$ cat src/rtl/fwd_hazard_unit_if.sv
// rtl/fwd_hazard_unit_if.sv - ID/EX-side bundle of the forwarding and hazard unit
// master drives the ID-stage fields, slave is the hazard unit itself.
interface fwd_hazard_unit_if #(
   parameter int AW = 5,
   parameter int FW = 2
);
   logic          id_valid;
   logic [AW-1:0] id_rs;
   logic [AW-1:0] id_rt;
   logic          id_uses_rs;
   logic          id_uses_rt;
   logic [AW-1:0] id_dest;
   logic          id_regwrite;
   logic          id_isload;
   logic          ex_flush;
   logic          stall_id;
   logic [FW-1:0] fwd_a;
   logic [FW-1:0] fwd_b;
   logic          ex_valid;
   logic [31:0]   stall_count;

   modport master (
      output id_valid, id_rs, id_rt, id_uses_rs, id_uses_rt,
             id_dest, id_regwrite, id_isload, ex_flush,
      input  stall_id, fwd_a, fwd_b, ex_valid, stall_count
   );

   modport slave (
      input  id_valid, id_rs, id_rt, id_uses_rs, id_uses_rt,
             id_dest, id_regwrite, id_isload, ex_flush,
      output stall_id, fwd_a, fwd_b, ex_valid, stall_count
   );
endinterface

$ cat src/rtl/fwd_hazard_unit.sv
// rtl/fwd_hazard_unit.sv - EX operand forwarding selects and ID load-use stall
// Optional stall statistics counter enabled by FWD_HAZARD_STATS_EN.
module fwd_hazard_unit #(
   parameter int AW         = 5,
   parameter int NUM_STAGES = 2,
   parameter int LOAD_READY = 2,
   parameter int FW         = 2
) (
   input  logic             clk,
   input  logic             rst,
   fwd_hazard_unit_if.slave bus
);
   localparam int NS = NUM_STAGES;

   if (NUM_STAGES < 1 || NUM_STAGES > 7) begin : g_bad_num_stages
      $error("fwd_hazard_unit: NUM_STAGES must be in 1..7");
   end
   if (LOAD_READY < 1 || LOAD_READY > NUM_STAGES) begin : g_bad_load_ready
      $error("fwd_hazard_unit: LOAD_READY must be in 1..NUM_STAGES");
   end
   if (FW < $clog2(NUM_STAGES + 1)) begin : g_bad_fw
      $error("fwd_hazard_unit: FW too narrow for NUM_STAGES");
   end

   // Slot 0 is EX; slot k (k >= 1) is the k-th stage after EX.
   logic [NS:0]         slot_valid_q,    slot_valid_d;
   logic [NS:0]         slot_regwrite_q, slot_regwrite_d;
   logic [NS:0]         slot_isload_q,   slot_isload_d;
   logic [NS:0][AW-1:0] slot_dest_q,     slot_dest_d;

   logic [AW-1:0] ex_rs_q,      ex_rs_d;
   logic [AW-1:0] ex_rt_q,      ex_rt_d;
   logic          ex_uses_rs_q, ex_uses_rs_d;
   logic          ex_uses_rt_q, ex_uses_rt_d;

   logic          stall_c;
   logic          take_id;
   logic          load_hit_a;
   logic          load_hit_b;
   logic [FW-1:0] fwd_a_c;
   logic [FW-1:0] fwd_b_c;

   function automatic logic producer_hit(
      input logic          v,
      input logic          rw,
      input logic [AW-1:0] dest,
      input logic [AW-1:0] src
   );
      return v && rw && (dest != '0) && (dest == src);
   endfunction

   // Youngest matching producer decides; a younger non-load shadows an older load.
   always_comb begin
      load_hit_a = 1'b0;
      load_hit_b = 1'b0;
      for (int j = NS; j >= 0; j--) begin
         if (producer_hit(slot_valid_q[j], slot_regwrite_q[j], slot_dest_q[j], bus.id_rs))
            load_hit_a = slot_isload_q[j] && ((j + 1) < LOAD_READY);
         if (producer_hit(slot_valid_q[j], slot_regwrite_q[j], slot_dest_q[j], bus.id_rt))
            load_hit_b = slot_isload_q[j] && ((j + 1) < LOAD_READY);
      end
      stall_c = !rst && bus.id_valid &&
                ((bus.id_uses_rs && load_hit_a) || (bus.id_uses_rt && load_hit_b));
   end

   always_comb begin
      fwd_a_c = '0;
      fwd_b_c = '0;
      for (int k = NS; k >= 1; k--) begin
         if (producer_hit(slot_valid_q[k], slot_regwrite_q[k], slot_dest_q[k], ex_rs_q))
            fwd_a_c = FW'(k);
         if (producer_hit(slot_valid_q[k], slot_regwrite_q[k], slot_dest_q[k], ex_rt_q))
            fwd_b_c = FW'(k);
      end
      if (!slot_valid_q[0] || !ex_uses_rs_q)
         fwd_a_c = '0;
      if (!slot_valid_q[0] || !ex_uses_rt_q)
         fwd_b_c = '0;
   end

   always_comb begin
      take_id         = bus.id_valid && !bus.ex_flush && !stall_c;
      slot_valid_d    = {slot_valid_q[NS-1:0],    take_id};
      slot_regwrite_d = {slot_regwrite_q[NS-1:0], take_id && bus.id_regwrite};
      slot_isload_d   = {slot_isload_q[NS-1:0],   take_id && bus.id_isload};
      slot_dest_d     = {slot_dest_q[NS-1:0],     take_id ? bus.id_dest : {AW{1'b0}}};
      ex_rs_d         = take_id ? bus.id_rs : '0;
      ex_rt_d         = take_id ? bus.id_rt : '0;
      ex_uses_rs_d    = take_id && bus.id_uses_rs;
      ex_uses_rt_d    = take_id && bus.id_uses_rt;
   end

   always_ff @(posedge clk or posedge rst) begin
      if (rst) begin
         slot_valid_q    <= '0;
         slot_regwrite_q <= '0;
         slot_isload_q   <= '0;
         slot_dest_q     <= '0;
         ex_rs_q         <= '0;
         ex_rt_q         <= '0;
         ex_uses_rs_q    <= 1'b0;
         ex_uses_rt_q    <= 1'b0;
      end else begin
         slot_valid_q    <= slot_valid_d;
         slot_regwrite_q <= slot_regwrite_d;
         slot_isload_q   <= slot_isload_d;
         slot_dest_q     <= slot_dest_d;
         ex_rs_q         <= ex_rs_d;
         ex_rt_q         <= ex_rt_d;
         ex_uses_rs_q    <= ex_uses_rs_d;
         ex_uses_rt_q    <= ex_uses_rt_d;
      end
   end

   assign bus.stall_id = stall_c;
   assign bus.fwd_a    = fwd_a_c;
   assign bus.fwd_b    = fwd_b_c;
   assign bus.ex_valid = slot_valid_q[0];

`ifdef FWD_HAZARD_STATS_EN
   logic [31:0] stall_cnt_q, stall_cnt_d;

   always_comb begin
      stall_cnt_d = stall_cnt_q;
      if (stall_c && (stall_cnt_q != 32'hFFFF_FFFF))
         stall_cnt_d = stall_cnt_q + 32'd1;
   end

   always_ff @(posedge clk or posedge rst) begin
      if (rst)
         stall_cnt_q <= '0;
      else
         stall_cnt_q <= stall_cnt_d;
   end

   assign bus.stall_count = stall_cnt_q;
`else
   assign bus.stall_count = 32'd0;
`endif
endmodule

$ cat src/flat_wrapper.sv
// flat-port wrapper written by rule: the top's interface ports become plain ports
module fwd_hazard_unit_flat 
#(
   parameter int AW         = 5,
   parameter int NUM_STAGES = 2,
   parameter int LOAD_READY = 2,
   parameter int FW         = 2
)
  (clk, rst, bus_id_valid, bus_id_rs, bus_id_rt, bus_id_uses_rs, bus_id_uses_rt, bus_id_dest, bus_id_regwrite, bus_id_isload, bus_ex_flush, bus_stall_id, bus_fwd_a, bus_fwd_b, bus_ex_valid, bus_stall_count);
  fwd_hazard_unit_if #(.AW(AW), .FW(FW)) bus_i ();
  input  logic clk;
  input  logic rst;
  input wire logic [$bits(bus_i.id_valid)-1:0] bus_id_valid;
  input wire logic [$bits(bus_i.id_rs)-1:0] bus_id_rs;
  input wire logic [$bits(bus_i.id_rt)-1:0] bus_id_rt;
  input wire logic [$bits(bus_i.id_uses_rs)-1:0] bus_id_uses_rs;
  input wire logic [$bits(bus_i.id_uses_rt)-1:0] bus_id_uses_rt;
  input wire logic [$bits(bus_i.id_dest)-1:0] bus_id_dest;
  input wire logic [$bits(bus_i.id_regwrite)-1:0] bus_id_regwrite;
  input wire logic [$bits(bus_i.id_isload)-1:0] bus_id_isload;
  input wire logic [$bits(bus_i.ex_flush)-1:0] bus_ex_flush;
  output wire logic [$bits(bus_i.stall_id)-1:0] bus_stall_id;
  output wire logic [$bits(bus_i.fwd_a)-1:0] bus_fwd_a;
  output wire logic [$bits(bus_i.fwd_b)-1:0] bus_fwd_b;
  output wire logic [$bits(bus_i.ex_valid)-1:0] bus_ex_valid;
  output wire logic [$bits(bus_i.stall_count)-1:0] bus_stall_count;
  assign bus_i.id_valid = bus_id_valid;
  assign bus_i.id_rs = bus_id_rs;
  assign bus_i.id_rt = bus_id_rt;
  assign bus_i.id_uses_rs = bus_id_uses_rs;
  assign bus_i.id_uses_rt = bus_id_uses_rt;
  assign bus_i.id_dest = bus_id_dest;
  assign bus_i.id_regwrite = bus_id_regwrite;
  assign bus_i.id_isload = bus_id_isload;
  assign bus_i.ex_flush = bus_ex_flush;
  assign bus_stall_id = bus_i.stall_id;
  assign bus_fwd_a = bus_i.fwd_a;
  assign bus_fwd_b = bus_i.fwd_b;
  assign bus_ex_valid = bus_i.ex_valid;
  assign bus_stall_count = bus_i.stall_count;
  fwd_hazard_unit #(.AW(AW), .NUM_STAGES(NUM_STAGES), .LOAD_READY(LOAD_READY), .FW(FW)) u_core (.clk(clk), .rst(rst), .bus(bus_i));
endmodule
$ cat config.mk
export PLATFORM = ihp-sg13g2
export DESIGN_NAME = fwd_hazard_unit_flat
export DESIGN_NICKNAME = d
export VERILOG_FILES = /design/src/rtl/fwd_hazard_unit_if.sv /design/src/rtl/fwd_hazard_unit.sv /design/src/flat_wrapper.sv
export SDC_FILE = /design/constraint.sdc
export NUM_CORES = 1
export LEC_CHECK = 0
export BUFFER_PORTS_ARGS = -buffer_cell sg13g2_buf_2
export CORE_ASPECT_RATIO = 1.25
export CORE_UTILIZATION = 35
export CTS_BUF_LIST = sg13g2_buf_8
export CTS_CLUSTER_DIAMETER = 120
export DETAILED_ROUTE_END_ITERATION = 6
export HOLD_SLACK_MARGIN = 0.02
export PLACE_DENSITY = 0.71
export SKIP_LAST_GASP = 1
export SYNTH_ARGS = -nofsm -noshare
export SYNTH_HDL_FRONTEND = slang
export SYNTH_SLANG_ARGS = --single-unit
$ cat constraint.sdc
create_clock -name clk -period 4.7 [get_ports clk]
set_input_delay 0.47 -clock clk [delete_from_list [all_inputs] [get_ports clk]]
set_output_delay 0.47 -clock clk [all_outputs]
set_load 0.005 [all_outputs]
# Yosys cells after proc, flatten, opt, wreduce, memory -nomap -nowiden
# Index checks and enable logic that the tools add are counted.
[word_totals]
regBits = 34
out_inout_bits = 38
[classes]
n_eq_ne = 6
mux = 11
n_reduce_logical = 34
[ops]
columns = ["operator", "n"]
rows = [
  ["$eq 5x5->1", 6],
  ["$logic_and 1x1->1", 22],
  ["$mux 5", 3],
  ["$reduce_bool 5->1", 3],
  ["$mux 2", 6],
  ["$logic_not 1->1", 6],
  ["$logic_or 1x1->1", 3],
  ["$mux 1", 2],
]

# Depth between registers and ports, before layout
# Gate-level depths: netlist (run 1).
[depth]
ltp_word = 10
mapped_depth = 6
ltp_nobuf = 5

# Worst setup path after synthesis (run 1)
# Ideal clock, no wire load.
[synth_path]
path_kind = "input to output"
startpoint = "in rst"
endpoint = "out bus_stall_id"
arrival_ns = 1.435
t_required_ns = 4.230
path_slack_ns = 2.795
cell_stages = 4
path_cell_list = "inv_1 -> and3_1 -> nand4_1 -> nor2_1"
[synth_between]
elab_chain_len = 3
[synth_lines]
columns = ["item", "line_no", "text"]
rows = [
  ["start: declaration", "flat_wrapper.sv:12", "input logic rst;"],
  ["$logic_not 1->1", "fwd_hazard_unit.sv:62", "stall_c = !rst && bus.id_valid &&"],
  ["$logic_and 1x1->1 (2 in series)", "fwd_hazard_unit.sv:62", ""],
  ["end: declaration", "flat_wrapper.sv:22", "output wire logic [$bits(bus_i.stall_id)-1:0] bus_stall_id;"],
]
# No other way between the ends.

# Worst setup path in the final report (run 1)
[layout_path]
startpoint = "in bus_id_rs[0]"
endpoint = "reg u_core.ex_rs_q[4]"
[layout_between]
elab_chain_len = 9
[layout_lines]
columns = ["item", "line_no", "text"]
rows = [
  ["start: declaration", "flat_wrapper.sv:14", "input wire logic [$bits(bus_i.id_rs)-1:0] bus_id_rs;"],
  ["$eq 5x5->1", "fwd_hazard_unit.sv:49", "return v && rw && (dest != '0) && (dest == src);"],
  ["$logic_and 1x1->1", "fwd_hazard_unit.sv:49", ""],
  ["$mux 1", "fwd_hazard_unit.sv:57", "if (producer_hit(slot_valid_q[j], slot_regwrite_q[j], slot_dest_q[j], bus.id_rs))"],
  ["$logic_and 1x1->1", "fwd_hazard_unit.sv:63", "((bus.id_uses_rs && load_hit_a) || (bus.id_uses_rt && load_hit_b));"],
  ["$logic_or 1x1->1", "fwd_hazard_unit.sv:63", ""],
  ["$logic_and 1x1->1", "fwd_hazard_unit.sv:62", ""],
  ["$logic_not 1->1", "fwd_hazard_unit.sv:82", "take_id = bus.id_valid && !bus.ex_flush && !stall_c;"],
  ["$logic_and 1x1->1", "fwd_hazard_unit.sv:82", ""],
  ["$mux 5", "fwd_hazard_unit.sv:87", "ex_rs_d = take_id ? bus.id_rs : '0;"],
  ["via u_core.ex_rs_d[4]", "fwd_hazard_unit.sv:31", "logic [AW-1:0] ex_rs_q, ex_rs_d;"],
  ["end signal: assignment", "fwd_hazard_unit.sv:108", "ex_rs_q <= ex_rs_d;"],
  ["end: declaration", "fwd_hazard_unit.sv:31", ""],
]
# The timed path passes the listed nets, and every way through them passes these cells.

==> results of run 1 <==
state kept, by name (all words and copies together), names as in the netlist:
signal and flops:
u_core.slot_dest_d 10, u_core.ex_rs_q 5, u_core.ex_rt_q 5, u_core.slot_dest_q 5, u_core.slot_regwrite_q 3, u_core.slot_valid_q 3
u_core.ex_uses_rs_q 1, u_core.ex_uses_rt_q 1, u_core.slot_isload_q 1
per-stage QoR:
| step | total power, mW | setup slack (ns) | cell area [µm²] | util, % |
|---|---|---|---|---|
| after floorplan | 0.441 | 2.79 | 3160 | - |
| after global placement | 0.449 | 2.92 | 3210 | 40.0 |
| after detailed placement | 0.449 | 2.86 | 3210 | 40.0 |
| after CTS | 0.673 | 3.03 | 3450 | 43.0 |
| after global routing | 0.692 | 2.87 | 3450 | 43.0 |
| final | 0.668 | 3.03 | 3450 | 43.0 |
area by class of cell:
cell class | instances | area [µm²] | share of cell area (%)
Multi-Input combinational cell | 79 | 889 | 25.8
Sequential cell | 34 | 1670 | 48.3
Inverter | 21 | 114 | 3.31
Timing Repair Buffer | 35 | 305 | 8.83
Clock inverter | 6 | 32.7 | 0.946
Tie cell | 32 | 232 | 6.73
Clock buffer | 9 | 212 | 6.15
layer usage:
metal	vias up	part of all wire (%)	global-route usage, %
Metal5	-	0	0
Metal3	10	36	5.58
Metal2	404	63	12.4
Metal4	0	0.87	0
Metal1	587	-	-
layout by cell type (no fill, tap or decap), drive strengths merged:
cell type,n
a22oi,1
and3,3
buf,44
dfrbpq,34
inv,27
nand2b,3
nand3,4
nand4,3
nor2,22
nor2b,1
nor3,2
nor4,9
o21ai,1
tielo,32
xnor2,8
xor2,22
cell families after synthesis:
family | count (synthesis) | share of synthesized area [%]
other cells | 1 | 0.247
xor+xnor | 30 | 14.8
flops | 34 | 56.7
simple gates | 47 | 14.8
buf+inv | 55 | 12.8
compound gates | 2 | 0.678
power by group through the flow:
stage | clock network (mW) | registers [mW] | logic (mW)
2_1_floorplan | 0 | 0.412 | 0.0285
3_3_place_gp | 0 | 0.414 | 0.0355
3_5_place_dp | 0 | 0.414 | 0.0357
4_1_cts | 0.226 | 0.411 | 0.0359
5_1_grt | 0.239 | 0.411 | 0.0416
6_report | 0.221 | 0.411 | 0.0367
cells in the mapped netlist (2+ instances only):
cell / count / area (µm²)
dfrbpq_1: 34 / 1670
buf_1: 32 / 232
xor2_1: 22 / 319
inv_1: 21 / 114
nor2_1: 21 / 152
nor4_1: 8 / 87.1
xnor2_1: 8 / 116
nand3_1: 4 / 36.3
and3_1: 3 / 38.1
nand2b_1: 3 / 27.2
nand4_1: 3 / 32.7
buf_4: 2 / 29.0
nor3_1: 2 / 18.1
worst min path at each step:
stage	cells after the start	to	slack, ns	start
2_1_floorplan	0	u_core.slot_regwrite_q[1]	0.19	u_core.slot_regwrite_q[0]
3_3_place_gp	0	u_core.slot_valid_q[2]	0.19	u_core.slot_valid_q[1]
3_5_place_dp	0	u_core.slot_regwrite_q[1]	0.20	u_core.slot_regwrite_q[0]
4_1_cts	0	u_core.slot_regwrite_q[1]	0.21	u_core.slot_regwrite_q[0]
5_1_grt	0	u_core.slot_valid_q[2]	0.21	u_core.slot_valid_q[1]
6_report	0	u_core.slot_regwrite_q[1]	0.20	u_core.slot_regwrite_q[0]
worst reg2reg max path, stage by stage (launching register included):
cell and delay [ns]:
dfrbpq_1 0.22, xor2_1 0.13, nor4_2 0.19, a22oi_1 0.13
o21ai_1 0.28, buf_1 0.22, buf_1 0.19, nor2_1 0.06
==> results.json, run 1 <==
{
  "firstDrtPassIters": 4,
  "core_um2": 8020,
  "overflow": 0,
  "clkPwrFrac_pct": 33.0,
  "dp_hpwl_mm": 4.00,
  "critPathTopFamily": "buffers and inverters",
  "switching_share_pct": 15.4,
  "gp_congestion": 0.503,
  "critPathKind": "input port to flop",
  "r2r_end": "u_core.ex_rs_q[4]",
  "critPathMaxFanout": 8,
  "die_h_um": 137,
  "critPathCaptureType": "flop",
  "tns_ns": 0,
  "crit_buf_inv": 3,
  "required_ns": 4.74,
  "regToRegSetupSlack_ns": 3.16,
  "syn_inst": 169,
  "wl_metal2_mm": 3.01,
  "clock_sinks": 34,
  "first_global_vias": 1092,
  "r2r-start": "u_core.slot_dest_d[8]",
  "die_w_um": 117,
  "synth_cell_types": 19,
  "worst_setup_path_start_kind": "input port",
  "routed_wl_mm": 4.81,
  "grt_start_max_net_pins": 9,
  "final_cells": 216,
  "worst_pin_slew_ns": 0.297,
  "worstPathCellList": "buf_2, xor2_1, nor4_2, a22oi_1, o21ai_1, buf_1, buf_1, nor2_1",
  "n_antenna_cell": 0,
  "finalCritPeriodShare_pct": 35.6,
  "wl_metal3_mm": 1.76,
  "drv_fanout": 0,
  "ir_drop_mv": 1.18,
  "synth_warnings": 1,
  "setup.worst_path.start": "bus_id_rs[0]",
  "endpoint": "u_core.ex_rs_q[4]",
  "tapCellCount": 0,
  "crit_top_cell": "buf_1",
  "drt_iter0_markers": 51,
  "hold_buffers": 0,
  "r2r_cells": 7,
  "num_rows": 26,
  "switching_power_mw": 0.103,
  "whs_ns": 0.205,
  "antenna_found_initial": 0,
  "avgViaCountPerCell": 4.63,
  "avgSynthCellArea_um2": 17.4,
  "max_stage_delay_ns": 0.28,
  "cts_root_buf": "buf_8",
  "io_pins": 61,
  "routedWlPerCell_um": 22.3,
  "crit_cells": 8,
  "crit_slowest_cell": "o21ai_1",
  "p_leak_nw": 299,
  "skew_ns": 0.00180,
  "io_buffers": 28,
  "track_usage_pct": 4.28,
  "ys.flop_type": "dfrbpq_1",
  "seq_power_share_pct": 61.5,
  "synth_seq_cells": 34,
  "die_area_um2": 16100,
  "clk_latency_ns": 0.16,
  "cts_tree": "built",
  "p_per_area_nw_per_um2": 194,
  "drive_above_1_share_pct": 18.1,
  "min_path_type": "flop to flop",
  "syn_area_um2": 2940,
  "start_util_pct": 36.6,
  "ys_seq_area_share_pct": 56.7,
  "cts_setup_buffers": 0,
  "clk_pin_slew_ns": 0.03,
  "worstPathArrival_ns": 1.72,
  "grt_pass1_wl_mm": 7.38,
  "fin_crit_ns": 1.67,
  "syn_to_final_growth_pct": 17.5,
  "vias": 1001,
  "relSlewSlack_pct": 88.2,
  "cts_buffers": 9,
  "finalNetCount": 235,
  "ant_nets": 0,
  "max_freq_ghz": 0.597,
  "route.detailed.drc": 0,
  "slew_violations": 0,
  "final-setup-viol-count": 0,
  "status": "complete, no violations",
  "n_fill_cell": 491,
  "hold_viol": 0,
  "wl_metal4_um": 42,
  "maxCapViolations": 0,
  "combPwrFrac_pct": 5.5,
  "htreeDepth": 3,
  "clock_path_buffers": 2,
  "dpl.cell_count": 201,
  "cts_resized": 0,
  "power.internal_mw": 0.565,
  "rsz0062_at_grt": "no"
}
Power figures use the tool's default switching activity.
==> inputs of run 2 (changes only) <==
--- a/config.mk
+++ b/config.mk
@@ -12,7 +12,7 @@
 export CTS_CLUSTER_DIAMETER = 120
 export DETAILED_ROUTE_END_ITERATION = 6
 export HOLD_SLACK_MARGIN = 0.02
-export PLACE_DENSITY = 0.71
+export PLACE_DENSITY = 0.73
 export SKIP_LAST_GASP = 1
 export SYNTH_ARGS = -nofsm -noshare
 export SYNTH_HDL_FRONTEND = slang
==> constraint.sdc (replaced) <==
create_clock -name clk -period 1.4 [get_ports clk]
set_input_delay 0.14 -clock clk [delete_from_list [all_inputs] [get_ports clk]]
set_output_delay 0.14 -clock clk [all_outputs]
set_load 0.005 [all_outputs]
==> results.json, run 2 (synthesis gave the netlist of run 1 again) <==
{
  "status": "complete, no violations",
  "n_fill_cell": 490,
  "switching_power_mw": 0.349,
  "first_global_vias": 1096,
  "dp_hpwl_mm": 4.04,
  "num_rows": 26,
  "hold_end": "u_core.slot_dest_d[6]",
  "fin_util_pct": 43.2,
  "critPathKind": "flop to output pin",
  "start_util_pct": 36.6,
  "tns_ns": 0,
  "finalCritPeriodShare_pct": 88.9,
  "hold_buffers": 0,
  "r2r_end": "u_core.slot_dest_d[5]",
  "grt_start_max_net_pins": 9,
  "die_h_um": 137,
  "report.power.total_mw": 2.25,
  "ant_nets": 0,
  "vias": 1044,
  "worst_pin_slew_ns": 0.221,
  "route.detailed.drc": 0,
  "critPathMaxFanout": 4,
  "switching_share_pct": 15.5,
  "rsz0062_at_grt": "no",
  "slew_violations": 0,
  "ir_drop_mv": 3.96,
  "worst_setup_path_start_kind": "flop",
  "cts_setup_buffers": 0,
  "relSlewSlack_pct": 91.2,
  "power.internal_mw": 1.90,
  "overflow": 0,
  "grt_pass1_wl_mm": 7.40,
  "io_buffers": 28,
  "r2r-start": "u_core.slot_dest_d[8]",
  "seq_power_share_pct": 61.4,
  "clk_latency_ns": 0.16,
  "cts_root_buf": "buf_8",
  "routed_wl_mm": 4.82,
  "regToRegSetupSlack_ns": 0.23,
  "drt_iter0_markers": 51,
  "track_usage_pct": 4.36,
  "avgViaCountPerCell": 4.79,
  "firstDrtPassIters": 4,
  "die_area_um2": 16100,
  "worstPathArrival_ns": 1.11,
  "min_path_type": "input port to flop",
  "hold_viol": 0,
  "required_ns": 1.26,
  "hp-start": "bus_id_dest[1]",
  "io_pins": 61,
  "post_dp_cell_area_um2": 3220,
  "drive_above_1_share_pct": 18.3,
  "setup.worst_path.start": "u_core.slot_dest_d[10]",
  "syn_to_final_growth_pct": 18.0,
  "antenna_found_initial": 0,
  "n_antenna_cell": 0,
  "clkPwrFrac_pct": 33.1,
  "maxCapViolations": 0,
  "final-setup-viol-count": 0,
  "clock_sinks": 34,
  "tapCellCount": 0,
  "p_per_area_nw_per_um2": 648,
  "largest_reg_flops": 10,
  "routedWlPerCell_um": 22.1,
  "htreeDepth": 3,
  "skew_ns": 0.00104,
  "finalNetCount": 237,
  "cts_tree": "built",
  "clock_path_buffers": 2,
  "layout_common_cells": "dfrbpq_1 (34), tielo (32), buf_2 (28), inv_1 (26), xor2_1 (22)",
  "r2r_cells": 6,
  "clk_pin_slew_ns": 0.03,
  "critPathCaptureType": "output pin",
  "max_freq_ghz": 0.803,
  "cts_resized": 0,
  "fin_crit_ns": 1.25,
  "cts_buffers": 9,
  "die_w_um": 117,
  "whs_path_depth": 3,
  "gp_congestion": 0.507,
  "drv_fanout": 0,
  "final_common_cell": "dfrbpq_1",
  "final_area_um2": 3470,
  "combPwrFrac_pct": 5.5,
  "p_leak_nw": 300,
  "core_um2": 8020
}
-- run 2: cell types whose count changed in the layout (fill, tap and decap cells not counted) --
cell | previous run | this run
inv_1 | 27 | 26
inv_2 | 0 | 1
buf_1 | 7 | 9
-- run 2: cell type report --
| type | count | area, µm² | share of cell area (%) |
|---|---|---|---|
| Inverter | 21 | 116 | 3.35 |
| Clock inverter | 6 | 32.7 | 0.942 |
| Sequential cell | 34 | 1670 | 48.0 |
| Tie cell | 32 | 232 | 6.70 |
| Clock buffer | 9 | 212 | 6.12 |
| Multi-Input combinational cell | 79 | 889 | 25.6 |
| Timing Repair Buffer | 37 | 319 | 9.21 |
-- run 2: power groups by stage --
stage | sequential, mW | combinational (mW) | clock, mW
after floorplan | 1.38 | 0.0958 | 0
after global placement | 1.39 | 0.119 | 0
after detailed placement | 1.39 | 0.121 | 0
after CTS | 1.38 | 0.121 | 0.760
after global routing | 1.38 | 0.142 | 0.799
final | 1.38 | 0.123 | 0.745
-- run 2: routing by layer --
layer   GRT usage, %  wire (µm)  share of wire, %  up-vias
Metal5             0          0                 0        -
Metal4             0         42              0.87        0
Metal1             -          -                 -      588
Metal3          5.44       1700                35       17
Metal2          13.0       3080                64      439
-- run 2: metrics by stage --
step / hold WS [ns] / worst slack (ns) / instances
floorplan: 0.192 / 0.241 / 200
global placement: 0.195 / 0.269 / 203
finish: 0.120 / 0.155 / 218
CTS: 0.113 / 0.120 / 218
global route: 0.112 / 0.0307 / 218
detailed placement: 0.201 / 0.234 / 203
-- run 2: critical path, cell delays in order (launching register included) --
cell and delay (ns):
dfrbpq_1 0.22, nor4_1 0.07, nand2b_1 0.04, nand3_1 0.10, nor4_1 0.24, and3_1 0.18
buf_2 0.08
-- run 2: how the worst max path moves through the flow --
stage | endpoint | slack [ns]
global placement | u_core.ex_rs_q[3] | 0.27
detailed placement | u_core.slot_dest_d[5] | 0.23
finish | bus_fwd_b[0] | 0.15
global route | bus_fwd_a[0] | 0.03
floorplan | u_core.ex_rs_q[4] | 0.24
CTS | bus_fwd_b[0] | 0.12
==> inputs of run 3 (changes only) <==
--- a/config.mk
+++ b/config.mk
@@ -7,12 +7,12 @@
 export LEC_CHECK = 0
 export BUFFER_PORTS_ARGS = -buffer_cell sg13g2_buf_2
 export CORE_ASPECT_RATIO = 1.25
-export CORE_UTILIZATION = 35
+export CORE_UTILIZATION = 45
 export CTS_BUF_LIST = sg13g2_buf_8
 export CTS_CLUSTER_DIAMETER = 120
 export DETAILED_ROUTE_END_ITERATION = 6
 export HOLD_SLACK_MARGIN = 0.02
-export PLACE_DENSITY = 0.73
+export PLACE_DENSITY = 0.88
 export SKIP_LAST_GASP = 1
 export SYNTH_ARGS = -nofsm -noshare
 export SYNTH_HDL_FRONTEND = slang
==> results.json, run 3 (synthesis gave the netlist of run 1 again) <==
{
  "cts_setup_buffers": 0,
  "clkPwrFrac_pct": 33.1,
  "hold_viol": 0,
  "required_ns": 1.26,
  "route.detailed.drc": 0,
  "gp_congestion": 0.548,
  "drv_fanout": 0,
  "rsz0062_at_grt": "no",
  "critPathCaptureType": "output pin",
  "io_buffers": 28,
  "layout_common_cells": "dfrbpq_1 (34), tielo (32), buf_2 (28), inv_1 (26), xor2_1 (22)",
  "track_usage_pct": 5.08,
  "htreeDepth": 3,
  "r2r_end": "u_core.ex_rt_q[1]",
  "first_global_vias": 1065,
  "firstDrtPassIters": 4,
  "ant_nets": 0,
  "syn_to_final_growth_pct": 17.8,
  "die_h_um": 125,
  "p_leak_nw": 194,
  "slew_violations": 0,
  "final-setup-viol-count": 0,
  "worst_setup_path_start_kind": "flop",
  "clock_sinks": 34,
  "clk_pin_slew_ns": 0.03,
  "fin_ws_ns": 0.157,
  "tns_ns": 0,
  "cts_buffers": 9,
  "power.internal_mw": 1.90,
  "fin_crit_ns": 1.24,
  "whs_path_depth": 3,
  "final_common_cell": "dfrbpq_1",
  "cts_root_buf": "buf_8",
  "multiInputGateArea_um2": 889,
  "critPathKind": "flop to output pin",
  "io_pins": 61,
  "whs_ns": 0.120,
  "cts_resized": 0,
  "n_fill_cell": 332,
  "switching_power_mw": 0.347,
  "ir_drop_mv": 3.24,
  "combPwrFrac_pct": 5.5,
  "seq_power_share_pct": 61.4,
  "n_antenna_cell": 0,
  "r2r_cells": 6,
  "routed_wl_mm": 4.68,
  "clk_latency_ns": 0.16,
  "grt_start_max_net_pins": 9,
  "r2r-start": "u_core.slot_dest_d[7]",
  "ff_latch_area_um2": 1670,
  "max_freq_ghz": 0.804,
  "tapCellCount": 0,
  "die_area_um2": 13400,
  "finalNetCount": 236,
  "critPathMaxFanout": 4,
  "grt_pass1_wl_mm": 7.16,
  "start_util_pct": 46.9,
  "dp_hpwl_mm": 3.95,
  "clock_path_buffers": 2,
  "antenna_found_initial": 0,
  "worstPathArrival_ns": 1.10,
  "worst_pin_slew_ns": 0.247,
  "core_um2": 6260,
  "hold_buffers": 0,
  "regToRegSetupSlack_ns": 0.23,
  "endpoint": "bus_fwd_a[0]",
  "die_w_um": 107,
  "drive_above_1_share_pct": 18.4,
  "p_per_area_nw_per_um2": 649,
  "drt_iter0_markers": 53,
  "avgViaCountPerCell": 4.76,
  "cts_tree": "built",
  "report.power.total_mw": 2.24,
  "routedWlPerCell_um": 21.6,
  "switching_share_pct": 15.5,
  "vias": 1032,
  "relSlewSlack_pct": 90.1,
  "setup.worst_path.start": "u_core.slot_dest_d[13]",
  "skew_ns": 0.00240,
  "dpl_worst_slack_ns": 0.225,
  "num_rows": 23,
  "status": "complete, no violations",
  "overflow": 0,
  "maxCapViolations": 0,
  "min_path_type": "input port to flop",
  "finalCritPeriodShare_pct": 88.8,
  "largest_reg_flops": 10
}
run 3: power by group through the flow:
stage / combinational (mW) / clock (mW) / sequential, mW
CTS: 0.120 / 0.760 / 1.38
finish: 0.123 / 0.743 / 1.38
detailed placement: 0.119 / 0 / 1.39
global placement: 0.117 / 0 / 1.39
floorplan: 0.0958 / 0 / 1.38
global route: 0.139 / 0.801 / 1.38
run 3: worst min-delay path by stage:
| stage | start | to | slack [ns] |
|---|---|---|---|
| finish | bus_id_dest[1] | u_core.slot_dest_d[6] | 0.12 |
| global placement | u_core.slot_valid_q[1] | u_core.slot_valid_q[2] | 0.20 |
| floorplan | u_core.slot_regwrite_q[0] | u_core.slot_regwrite_q[1] | 0.19 |
| CTS | bus_id_dest[2] | u_core.slot_dest_d[7] | 0.11 |
| detailed placement | u_core.slot_valid_q[1] | u_core.slot_valid_q[2] | 0.20 |
| global route | bus_id_isload | u_core.slot_isload_q[0] | 0.12 |
run 3: area by class of cell:
type	count	area share (%)
inverter	21	3.36
sequential	34	48.1
clock inverter	6	0.944
multi-input combinational	79	25.7
clock buffer	9	6.14
tie	32	6.71
timing repair buffer	36	9.02
run 3: layer usage:
layer	vias to the layer above	global-route usage (%)	wire [µm]
Metal1	588	-	-
Metal2	426	14.7	2930
Metal3	18	6.43	1620
Metal4	0	0	126
Metal5	-	0	0
run 3: per-stage QoR:
step / util (%) / cells / cell area (µm²)
4_1_cts: 55.3 / 217 / 3460
3_3_place_gp: 51.4 / 202 / 3220
5_1_grt: 55.3 / 217 / 3460
3_5_place_dp: 51.4 / 202 / 3220
2_1_floorplan: - / 200 / 3160
6_report: 55.3 / 217 / 3460
run 3: worst max-delay path, stage by stage (launching register included):
cell      delay, ns
dfrbpq_1       0.22
xnor2_1        0.11
nand3_1        0.13
nor4_1         0.23
and3_1         0.17
buf_2          0.08
